### config.mk
export PLATFORM = asap7
export DESIGN_NAME = instr_queue
export DESIGN_NICKNAME = d
export VERILOG_FILES = /design/src/rtl/instr_queue.sv
export SDC_FILE = /design/constraint.sdc
export NUM_CORES = 1
export LEC_CHECK = 0
export ABC_CLOCK_PERIOD_IN_PS = 862
export BUFFER_PORTS_ARGS = -buffer_cell BUFx2_ASAP7_75t_R
export CAP_MARGIN = 20
export CORE_MARGIN = 1
export CORE_UTILIZATION = 40
export CORNER = TC
export CTS_BUF_LIST = BUFx8_ASAP7_75t_R
export CTS_CLUSTER_DIAMETER = 15
export DETAILED_ROUTE_END_ITERATION = 12
export PLACE_DENSITY_LB_ADDON = 0.3
export REMOVE_ABC_BUFFERS = 1
export SETUP_SLACK_MARGIN = 10.0
export SLEW_MARGIN = 20
export SYNTH_ARGS = -nofsm -noshare
export SYNTH_HDL_FRONTEND = slang
export SYNTH_SLANG_ARGS = --single-unit
### constraint.sdc
# times in ps, capacitances in fF
create_clock -name clk -period 862 [get_ports clk]
set_clock_uncertainty 15 [all_clocks]
set_input_delay 43.1 -clock clk [delete_from_list [all_inputs] [get_ports clk]]
set_output_delay 43.1 -clock clk [all_outputs]
set_load 0.5 [all_outputs]
### src/rtl/instr_queue.sv
// Instruction queue between the fetch return port and decode: a circular FIFO of
// {instr, pc, bubble, exc} with epoch-based discard of stale returns and fetch credits.
module instr_queue #(
  parameter int WIDTH = 32,
  parameter int PC_W  = 32,
  parameter int EXC_W = 8,
  parameter int DEPTH = 4,
  parameter int SKID  = 2
) (
  input  logic                     clk,
  input  logic                     rst_n,
  input  logic                     clk_en,
  input  logic                     halt,
  input  logic                     flush,
  input  logic                     in_valid,
  input  logic                     in_epoch,
  input  logic [WIDTH-1:0]         in_instr,
  input  logic [PC_W-1:0]          in_pc,
  input  logic                     in_bubble,
  input  logic [EXC_W-1:0]         in_exc,
  input  logic                     stall,
  output logic                     fetch_ready,
  output logic                     epoch,
  output logic                     out_valid,
  output logic [WIDTH-1:0]         out_instr,
  output logic [PC_W-1:0]          out_pc,
  output logic                     out_bubble,
  output logic [EXC_W-1:0]         out_exc,
  output logic [$clog2(DEPTH):0]   count,
  output logic                     overflow_err
);

  localparam int AW = $clog2(DEPTH);
  localparam int CW = AW + 1;

  logic [WIDTH-1:0] mem_instr  [DEPTH];
  logic [PC_W-1:0]  mem_pc     [DEPTH];
  logic             mem_bubble [DEPTH];
  logic [EXC_W-1:0] mem_exc    [DEPTH];

  logic [AW-1:0] head;
  logic [AW-1:0] tail;

  logic          advance;
  logic          accept;
  logic          full;
  logic          pop;
  logic          push;
  logic          drop;
  logic [CW-1:0] free_slots;

  assign advance = clk_en && !halt;
  assign accept  = in_valid && (in_epoch == epoch);
  assign full    = (count == CW'(DEPTH));
  assign pop     = out_valid && !stall;
  // A full queue still takes a new entry when the head leaves in the same cycle.
  assign push    = accept && (!full || pop);
  assign drop    = accept && !push;

  assign free_slots  = CW'(DEPTH) - count;
  assign fetch_ready = (free_slots > CW'(SKID));

  assign out_valid  = (count != '0);
  assign out_instr  = out_valid ? mem_instr[head] : '0;
  assign out_pc     = out_valid ? mem_pc[head]    : '0;
  assign out_exc    = out_valid ? mem_exc[head]   : '0;
  assign out_bubble = out_valid ? mem_bubble[head] : 1'b1;

  always_ff @(posedge clk) begin
    if (!rst_n) begin
      head         <= '0;
      tail         <= '0;
      count        <= '0;
      epoch        <= 1'b0;
      overflow_err <= 1'b0;
      for (int i = 0; i < DEPTH; i++) begin
        mem_instr[i]  <= '0;
        mem_pc[i]     <= '0;
        mem_bubble[i] <= 1'b0;
        mem_exc[i]    <= '0;
      end
    end else if (advance) begin
      if (flush) begin
        // Returns arriving during the flush belong to the old stream and are dropped.
        head  <= '0;
        tail  <= '0;
        count <= '0;
        epoch <= ~epoch;
      end else begin
        if (push) begin
          mem_instr[tail]  <= in_instr;
          mem_pc[tail]     <= in_pc;
          mem_bubble[tail] <= in_bubble;
          mem_exc[tail]    <= in_exc;
          tail             <= tail + AW'(1);
        end
        if (pop) begin
          head <= head + AW'(1);
        end
        count <= count + CW'(push) - CW'(pop);
        if (drop) begin
          overflow_err <= 1'b1;
        end
      end
    end
  end

endmodule

==> impl_results.md, run 1 <==
- Hold Worst Slack: 5.18 ps
- Via Count: 16100
- Post-synth cell types: 28
- Status: finished, final reports clean
- Fin. max-slew vios: 0
- Grt ovf: 0
- Core Box Area: 530 um2
- Dpl cells: 1968
- Main area contributors after synthesis: DFFHQNx1 41%, AO21x2 13%, AND3x1 12%, OA211x2 7.9%, INVx1 6.2%
- Fin nets: 2074
- Die width: 25.2 um
- Routability Congestion: approximately 0.53
- Pwr Density: 3390 nW/um2
- Fin crit period: 528 ps
- Req. time, crit path: 804 ps
- YS warnings: 1
- Seq cells post-synth: 303
- Startpoint Class: flop
- Syn_area_per_cell: between 0.1 and 0.15 um2
- Final Hold Viols: 0
- Worst Tran Pin Value: 234 ps
- Post-cts sizing count: 0
- P_leak: about 0.26 uW
- Post-synth top cells: 305 x INVx1, 303 x DFFHQNx1, 302 x AND3x1
- CTS Sinks: 303
- CTS Buffer Depth: 3
- Top cell type's share of synthesized area: between 40 and 50%
- Setup-failing EPs final: 0
- Most instantiated library cell after synthesis: INVx1
- Port bufs: between 150 and 200
- Synth Cell Area: about 210 um2
- MaxCap Viol Count: 0
- Gr usage total: 9.12%
- Setup TNS: 0 ps
- Final Cycle Share: 61.2%
- Worst-Skew Late Latency: 84 ps
- Non-filler cells, final: 2189
- Clk pwr share: between 40% and 50%
- Critical path arrival: 470 ps
- Largest net degree at the start of global routing: 129
- Setup Buffers After CTS: 0
- Starting density of the core: roughly two fifths
- Relative slew margins: approximately 27%
- Worst min path class: input pin to flop
- CP endpoint kind: output port
- Vias per cell: 7.35
- Drt first pass iters: 6
- FP Rows: 85
- First-pass GRT wire length: 7.58 mm
- Sw frac: 22.0%
- FMAX: between 1500 and 2000 MHz
- TritonCTS clock tree: done
- Vias in the first global route: roughly 15000
- Critical path class: flop to output port
- Die Area: 633 um2
- CP max-delay cell: DFFHQNx3
- Root Driver: BUFx8
- Area growth syn-to-layout: 12.3%
- Fin area: ~240 um2
- Io pins: 161
- RSZ-0062 raised after global routing: false
- Final WL: 4.93 mm
- Mapped Cells: 1771
- Post-route DRC: 0
- Cell Chain, Critical Path: BUFx10 > OA211x2 > OA21x2 > BUFx2
- Synth area leader: DFFHQNx1
- # fillers: 2709
- ANT nets after route: 0
- Dpl hpwl: 2.64 mm
- Avg WL per Cell: 2.25 um
- P_int: 637 uW
- Clock slew at reported path FFs: 15 ps
- Sequential share of power: 51.7%
- Placement Cell Area: 220 um2
- Inserted Clock Buffers: 39
- Crit path largest cell delay: 136 ps
- Comb power frac: roughly 6.0%
- Critical path peak fanout: 96
- Peak VDD IR: roughly 1.2 mV
- NetSw: 180 uW
- H-tree depth: 2
- Die height: about 25 um
- Share of cells above drive strength 1: ~45%
- DR iter-0 viols: 567
- Synth async-reset ratio: 0%
- Share of the yosys chip area belonging to registers: 41.2%
- Number of diodes: 0
- Synth Flop Type: DFFHQNx1
==> metrics by stage <==
stage	power (uW)	setup slack, ps	utilization (%)
2_1_floorplan	449	-335	-
3_3_place_gp	471	367	41.4
3_5_place_dp	471	357	41.4
4_1_cts	819	364	45.2
5_1_grt	837	326	45.4
6_report	817	334	45.4
==> registers in the layout (all words and copies together), names as in the netlist, named ones only <==
signal	flops
mem_instr	128
mem_pc	128
mem_exc	32
mem_bubble	4
count	3
head	2
tail	2
epoch	1
overflow_err	1
==> layout make-up <==
class / count / area, um2 / share of cell area, %
clock buffers: 48 / 8.40 / 3.49
clock inverters: 20 / 0.991 / 0.411
flip-flops and latches: 303 / 88.4 / 36.7
inverters: 307 / 13.5 / 5.60
repair buffers: 334 / 26.0 / 10.8
multi-input cells: 1007 / 98.7 / 41.0
well taps: 170 / 4.96 / 2.06
==> worst paths after layout <==
kind / from / end / slack [ps] / depth (start not counted)
worst max-delay path: flop / out_instr[22] / 334 / 4
worst min-delay path: in_instr[25] / mem_instr[0][25]$_SDFFCE_PN0P_ / 5 / 4
worst max register to register: count[2]$_SDFFE_PN0P_ / mem_pc[3][4]$_DFFE_PP_ / 418 / 6
worst min register to register: overflow_err$_SDFFE_PN0P_ / overflow_err$_SDFFE_PN0P_ / 54 / 2
==> cell families after synthesis <==
kind of cell	share of synthesized area, %
flip-flops	41.2
buffers and inverters	12.8
AND/OR/NAND/NOR	19.6
AO/OA/AOI/OAI	26.1
XOR/XNOR	0.224
adder cells (fa/ha/maj)	0.0951
==> timing repair <==
action / 4_1_cts / 5_1_grt
hold buffers: 150 / 0
endpoints found under the hold margin: 297 / 0
setup endpoints to repair: 0 / 0
==> placed cells by master, fill, tap and decap left out, drive strengths merged <==
cell type	synthesis	final
FA	1	1
INV	307	327
OA211	146	146
AOI21	1	1
AND2	3	3
OA33	1	1
OAI21	4	4
DFFHQN	303	303
AO32	2	2
AND3	302	302
XOR2	2	2
NOR2	5	5
NOR3	2	2
OR3	3	3
AO21	293	293
NAND2	149	149
OR5	5	5
AND4	3	3
OR4	4	4
XNOR2	1	1
BUF	154	382
OA21	79	79
AO31	1	1
==> routing by layer <==
layer  GRT usage, %  wire (um)  vias to the layer above
M1                -          -                     6334
M2             22.2       2030                     8695
M3             17.7       2300                      911
M4             2.64        468                      141
M5             1.93        134                        0
M6                0          0                        0
M7                0          0                        -
==> critical path, delay by kind of cell, from the launching register on <==
family	cells	cell delay, ps
buffers and inverters	2	93
AO/OA/AOI/OAI	2	97
flip-flops	1	136
==> power by group through the flow <==
stage / clock [uW] / combinational [uW] / sequential, uW
2_1_floorplan: 0 / 13.2 / 436
3_3_place_gp: 0 / 35.4 / 436
3_5_place_dp: 0 / 35.5 / 436
4_1_cts: 349 / 47.2 / 423
5_1_grt: 364 / 51.7 / 422
6_report: 345 / 49.2 / 423
No activity file was read; power rests on OpenSTA's default activity.
==> inputs of run 2 (changes only) <==
--- a/config.mk
+++ b/config.mk
@@ -5,7 +5,7 @@
 export SDC_FILE = /design/constraint.sdc
 export NUM_CORES = 1
 export LEC_CHECK = 0
-export ABC_CLOCK_PERIOD_IN_PS = 862
+export ABC_CLOCK_PERIOD_IN_PS = 530
 export BUFFER_PORTS_ARGS = -buffer_cell BUFx2_ASAP7_75t_R
 export CAP_MARGIN = 20
 export CORE_MARGIN = 1
==> constraint.sdc (replaced) <==
# times in ps, capacitances in fF
create_clock -name clk -period 530 [get_ports clk]
set_clock_uncertainty 15 [all_clocks]
set_input_delay 26.5 -clock clk [delete_from_list [all_inputs] [get_ports clk]]
set_output_delay 26.5 -clock clk [all_outputs]
set_load 0.5 [all_outputs]
==> impl_results.md, run 2 (synthesized netlist as in run 1, its figures left out) <==
- Hold path cells: 5 (+1)
- M4 wire length: 456 um (-2.6%)
- CTS Buffer Depth: 3 (unchanged)
- Post-route DRC: 0 (unchanged)
- Vias in the first global route: 15600 (+5.3%)
- Avg WL per Cell: 2.13 um (-5.4%)
- Final WL: 5.02 mm (+1.7%)
- Die height: 25.2 um (unchanged)
- Fin area: 253 um2 (+5.0%)
- Worst-Skew Late Latency: 84 ps (about the same)
- Post-cts sizing count: 0 (unchanged)
- Most common cell after layout, fill and taps aside: BUFx2
- Setup Buffers After CTS: 0 (unchanged)
- M2 Wirelength: 2.07 mm (+1.9%)
- DR iter-0 viols: 490 (-14%)
- Area growth syn-to-layout: 17.9%
- Grt ovf: 0 (unchanged)
- Final Cycle Share: 81.9%
- Dpl cells: 1974 (+0.30%)
- Critical path arrival: 393 ps (-77 ps)
- # fillers: 2763 (+2.0%)
- TritonCTS clock tree: done
- Largest regs: mem_instr x128, mem_pc x128, mem_exc x32
- Share of cells above drive strength 1: 48.9% (+4.1 points)
- Die width: 25.2 um (unchanged)
- Inserted Clock Buffers: 39 (unchanged)
- Critical path class: flop to output port
- R2R cell count: 7 (+1)
- Pwr Density: 5240 nW/um2 (+55%)
- M3 Wirelength: 2.36 mm (+2.5%)
- FP Rows: 85 (unchanged)
- P_leak: 0.281 uW (+6.5%)
- Reg-to-Reg Start: count[2]$_SDFFE_PN0P_
- First-pass GRT wire length: 7.77 mm (+2.5%)
- RSZ-0062 raised after global routing: false
- Final Hold Viols: 0 (unchanged)
- Placement Setup Slack: 153 ps (-204 ps)
- Starting density of the core: 40.5% (unchanged)
- ANT nets after route: 0 (unchanged)
- Setup-failing EPs final: 0 (unchanged)
- Peak VDD IR: 1.57 mV (+35%)
- Relative slew margins: 25.1% (-1.7 points)
- Fin crit period: 434 ps
- CTS Hold Buffers Added: 312 (+110%)
- Total Power: 1330 uW (+62%)
- Non-filler cells, final: 2353 (+7.5%)
- Most frequent cells in the layout: 471 x BUFx2, 320 x INVx1, 302 x AND3x1
- Fin nets: 2240 (+8.0%)
- H-tree depth: 2 (unchanged)
- Critical path peak fanout: 44 (-54%)
- Worst min path class: input pin to flop
- Routability Congestion: 0.528 (-0.81%)
- Port bufs: 160 (unchanged)
- Reg-to-reg slack, setup: 136 ps (-282 ps)
- Io pins: 161 (unchanged)
- Worst Tran Pin Value: 240 ps (+5.45 ps)
- Via Count: 16800 (+4.6%)
- Dpl hpwl: 2.76 mm (+4.6%)
- Root Driver: BUFx8
- Clock slew at reported path FFs: 14 ps (about the same)
- Number of diodes: 0 (unchanged)
- MaxCap Viol Count: 0 (unchanged)
- Status: finished, final reports clean
- Gr usage total: 9.31% (+0.19 points)
- Reg2reg end: mem_exc[1][7]$_SDFFCE_PN0P_
- FMAX: 2300 MHz
- Largest net degree at the start of global routing: 135 (+4.7%)
- CTS Sinks: 303 (unchanged)
- Die Area: 633 um2 (unchanged)
- Placement Cell Area: 221 um2 (+0.50%)
- Hold path start: stall
- Drt first pass iters: 4 (-2)
- CP endpoint kind: output port
- Startpoint Class: flop
- Core Box Area: 530 um2 (unchanged)
- Setup WS post-layout: 95.9 ps (-238 ps)
- Vias per cell: 7.15 (-2.7%)
- Fin. max-slew vios: 0 (unchanged)
- Req. time, crit path: 489 ps (-315 ps)
run 2: cell count changes in the layout (fill, tap and decap cells not counted):
cell and change:
INVx4 +1, INVx6 -1, BUFx3 -1, INVx2 -2, BUFx16f -2, BUFx10 +3, BUFx8 -1, INVx1 +1
BUFx2 +162, BUFx6f +4
run 2: worst max path at each step:
stage / start / endpoint / cells after the start
finish: flop / out_pc[25] / 4
global route: flop / out_pc[27] / 5
CTS: flop / out_instr[26] / 5
detailed placement: rst_n / mem_instr[3][15]$_DFFE_PP_ / 7
global placement: rst_n / mem_instr[3][16]$_DFFE_PP_ / 7
floorplan: flop / out_bubble / 2
run 2: power breakdown:
part,switching (uW),leakage [uW],internal [uW]
clock network,243,0.0118,306
registers,2.49,0.0664,685
logic,45.3,0.203,44.4
total,291,0.281,1040
run 2: final cells by class:
cell class / instances / area, um2 / area share [%]
clock buffer: 47 / 8.22 / 3.25
clock inverter: 19 / 0.889 / 0.352
timing repair buffer: 500 / 38.3 / 15.1
sequential: 303 / 88.4 / 34.9
multi-input combinational: 1007 / 98.7 / 39.0
tap: 170 / 4.96 / 1.96
inverter: 307 / 13.5 / 5.33
run 2: routing by layer:
layer  track usage [%]  part of all wire [%]  vias up
M7                   0                     0        -
M6                   0                     0        0
M5                2.16                   2.6        0
M4                2.40                   9.1      143
M3                18.2                    47      948
M2                22.6                    41     9071
M1                   -                     -     6664
run 2: critical path, cell delays in order, from the launching register on:
cell and delay (ps):
DFFHQNx3 128, BUFx6f 57, OA211x2 52, OA21x2 26, BUFx2 18
run 2: per-stage QoR:
step	hold slack, ps	util [%]	setup TNS (ps)
6_report	6.10	47.7	0
5_1_grt	2.57	47.7	0
4_1_cts	0.887	47.6	0
3_5_place_dp	43.2	41.6	0
3_3_place_gp	42.4	41.5	0
2_1_floorplan	14.6	-	-46999
==> inputs of run 3 (changes only) <==
--- a/config.mk
+++ b/config.mk
@@ -5,7 +5,7 @@
 export SDC_FILE = /design/constraint.sdc
 export NUM_CORES = 1
 export LEC_CHECK = 0
-export ABC_CLOCK_PERIOD_IN_PS = 530
+export ABC_CLOCK_PERIOD_IN_PS = 360
 export BUFFER_PORTS_ARGS = -buffer_cell BUFx2_ASAP7_75t_R
 export CAP_MARGIN = 20
 export CORE_MARGIN = 1
==> constraint.sdc (replaced) <==
# times in ps, capacitances in fF
create_clock -name clk -period 360 [get_ports clk]
set_clock_uncertainty 15 [all_clocks]
set_input_delay 18 -clock clk [delete_from_list [all_inputs] [get_ports clk]]
set_output_delay 18 -clock clk [all_outputs]
set_load 0.5 [all_outputs]
==> impl_results.md, run 3 (synthesized netlist as in run 1, its figures left out) <==
- Most frequent cells in the layout: 510 x BUFx2, 317 x INVx1, 301 x DFFHQNx1
- Setup WS post-layout: -11.9 ps (-108 ps)
- CP endpoint kind: output port
- Final WL: 5.40 mm (+7.7%)
- M3 Wirelength: 2.55 mm (+8.3%)
- P_leak: 0.302 uW (+7.5%)
- Via Count: 17300 (+2.6%)
- Die width: 25.2 um (unchanged)
- Grt ovf: 0 (unchanged)
- P_int: 1500 uW (+45%)
- Worst Tran Pin Value: 258 ps (+18.2 ps)
- Inserted Clock Buffers: 40 (+2.6%)
- DR top layer: M5
- Vias per cell: 7.12 (-0.49%)
- Peak VDD IR: 2.35 mV (+49%)
- Io pins: 161 (unchanged)
- FMAX: 2690 MHz
- NetSw: 435 uW (+50%)
- Sw frac: 22.4% (+0.52 points)
- Fin crit period: about 370 ps
- Setup-failing EPs final: 29 (+29)
- Area growth syn-to-layout: 22.6%
- Critical path peak fanout: 73 (+66%)
- Core Box Area: 530 um2 (unchanged)
- Drt first pass iters: 4 (unchanged)
- Non-filler cells, final: 2425 (+3.1%)
- RSZ-0062 raised after global routing: true
- Port bufs: 160 (unchanged)
- TritonCTS clock tree: done
- CTS Buffer Depth: 3 (unchanged)
- Starting density of the core: 40.5% (unchanged)
- Root Driver: BUFx8
- Number of diodes: 0 (unchanged)
- Req. time, crit path: 327 ps (-161 ps)
- Largest regs: mem_instr x128, mem_pc x128, mem_exc x32
- Post-route DRC: 0 (unchanged)
- FP Rows: 85 (unchanged)
- Hold Worst Slack: 3.71 ps (-2.40 ps)
- Final Core Density: 49.6% (+1.9 points)
- DR iter-0 viols: 434 (-11%)
- Vias in the first global route: 16100 (+3.1%)
- Critical path class: flop to output port
- Routability Congestion: 0.525 (-0.49%)
- Sequential share of power: 52.3% (+0.4 points)
- Worst-Skew Late Latency: 83 ps (about the same)
- Critical path arrival: 339 ps (-54 ps)
- Die Area: 633 um2 (unchanged)
- Failing checks: negative setup slack
- Relative slew margins: 19.4% (-5.7 points)
- Startpoint Class: flop
- M2 Wirelength: 2.22 mm (+7.2%)
- MaxCap Viol Count: 0 (unchanged)
- Avg WL per Cell: 2.23 um (+4.5%)
- Gr usage total: 9.75% (+0.44 points)
- Dpl hpwl: 2.77 mm (+0.41%)
- Most common cell after layout, fill and taps aside: BUFx2
- Final Cycle Share: 103%
- Comb power frac: 7.7% (+0.9 points)
- Clock slew at reported path FFs: 14 ps (about the same)
- Fin nets: 2316 (+3.4%)
- Worst min path class: input pin to flop
- Share of cells above drive strength 1: 51.6% (+2.7 points)
- # fillers: 2787 (+0.87%)
- Status: complete, but fails checks
- M4 wire length: 510 um (+12%)
- Pwr Density: 7360 nW/um2 (+40%)
- First-pass GRT wire length: 8.14 mm (+4.8%)
- Die height: 25.2 um (unchanged)
- Dpl cells: 1976 (+0.10%)
- H-tree depth: 2 (unchanged)
- Clk pwr share: 40.0% (-1.4 points)
- Final Hold Viols: 0 (unchanged)
- Largest net degree at the start of global routing: 216 (+60%)
- Fin. max-slew vios: 0 (unchanged)
- ANT nets after route: 0 (unchanged)
- CTS Sinks: 303 (unchanged)
-- run 3: final cells by class --
cell class                      instances  area [um2]  area share, %
Sequential cell                       303        88.4           33.6
Timing Repair Buffer                  575        47.9           18.2
Inverter                              307        13.6           5.15
Multi-Input combinational cell       1007        99.8           37.9
Clock buffer                           43        7.52           2.86
Tap cell                              170        4.96           1.88
Clock inverter                         20       0.991          0.377
-- run 3: path summary, 6_finish.rpt --
check / from / endpoint / slack (ps) / cells after the start
hold / removal: in_pc[8] / mem_pc[1][8]$_SDFFCE_PN0P_ / 4 / 5
setup / recovery: flop / out_pc[6] / -12 / 4
hold reg to reg: overflow_err$_SDFFE_PN0P_ / overflow_err$_SDFFE_PN0P_ / 57 / 2
setup reg to reg: count[2]$_SDFFE_PN0P_ / mem_instr[3][2]$_DFFE_PP_ / 15 / 9
-- run 3: through the flow --
stage / setup WS (ps) / TNS [ps] / power, uW / instance area, um2
6_report: -11.9 / -194 / 1940 / 263
3_3_place_gp: 21.9 / 0 / 1130 / 221
4_1_cts: 8.60 / 0 / 1940 / 259
3_5_place_dp: 18.8 / 0 / 1130 / 221
2_1_floorplan: -812 / -82707 / 1070 / 201
5_1_grt: -22.8 / -518 / 1990 / 263
-- run 3: what timing repair did --
item,in CTS,in global routing
endpoints found under the hold margin,303,3
cloned,4,7
hold buffers,364,2
resized for setup,26,57
pin swaps,17,25
setup buffers,5,2
endpoints found under the setup margin,73,101
-- run 3: worst max-delay path, stage by stage (launching register included) --
cell,delay (ps)
DFFHQNx2,76
BUFx12f,34
OA211x2,67
OA21x2,28
BUFx2,20
-- run 3: power groups by stage --
| stage | logic (uW) | registers [uW] | clock network [uW] |
|---|---|---|---|
| after floorplan | 31.3 | 1040 | 0 |
| after global placement | 86.2 | 1040 | 0 |
| after detailed placement | 86.3 | 1040 | 0 |
| after CTS | 144 | 1010 | 785 |
| after global routing | 156 | 1010 | 819 |
| final | 149 | 1010 | 775 |
-- run 3: per-layer routing --
metal	vias to the layer above	GRT usage (%)
M4	135	2.49
M2	9360	23.4
M5	0	1.81
M3	949	19.6
M1	6812	-
M6	0	0
M7	-	0
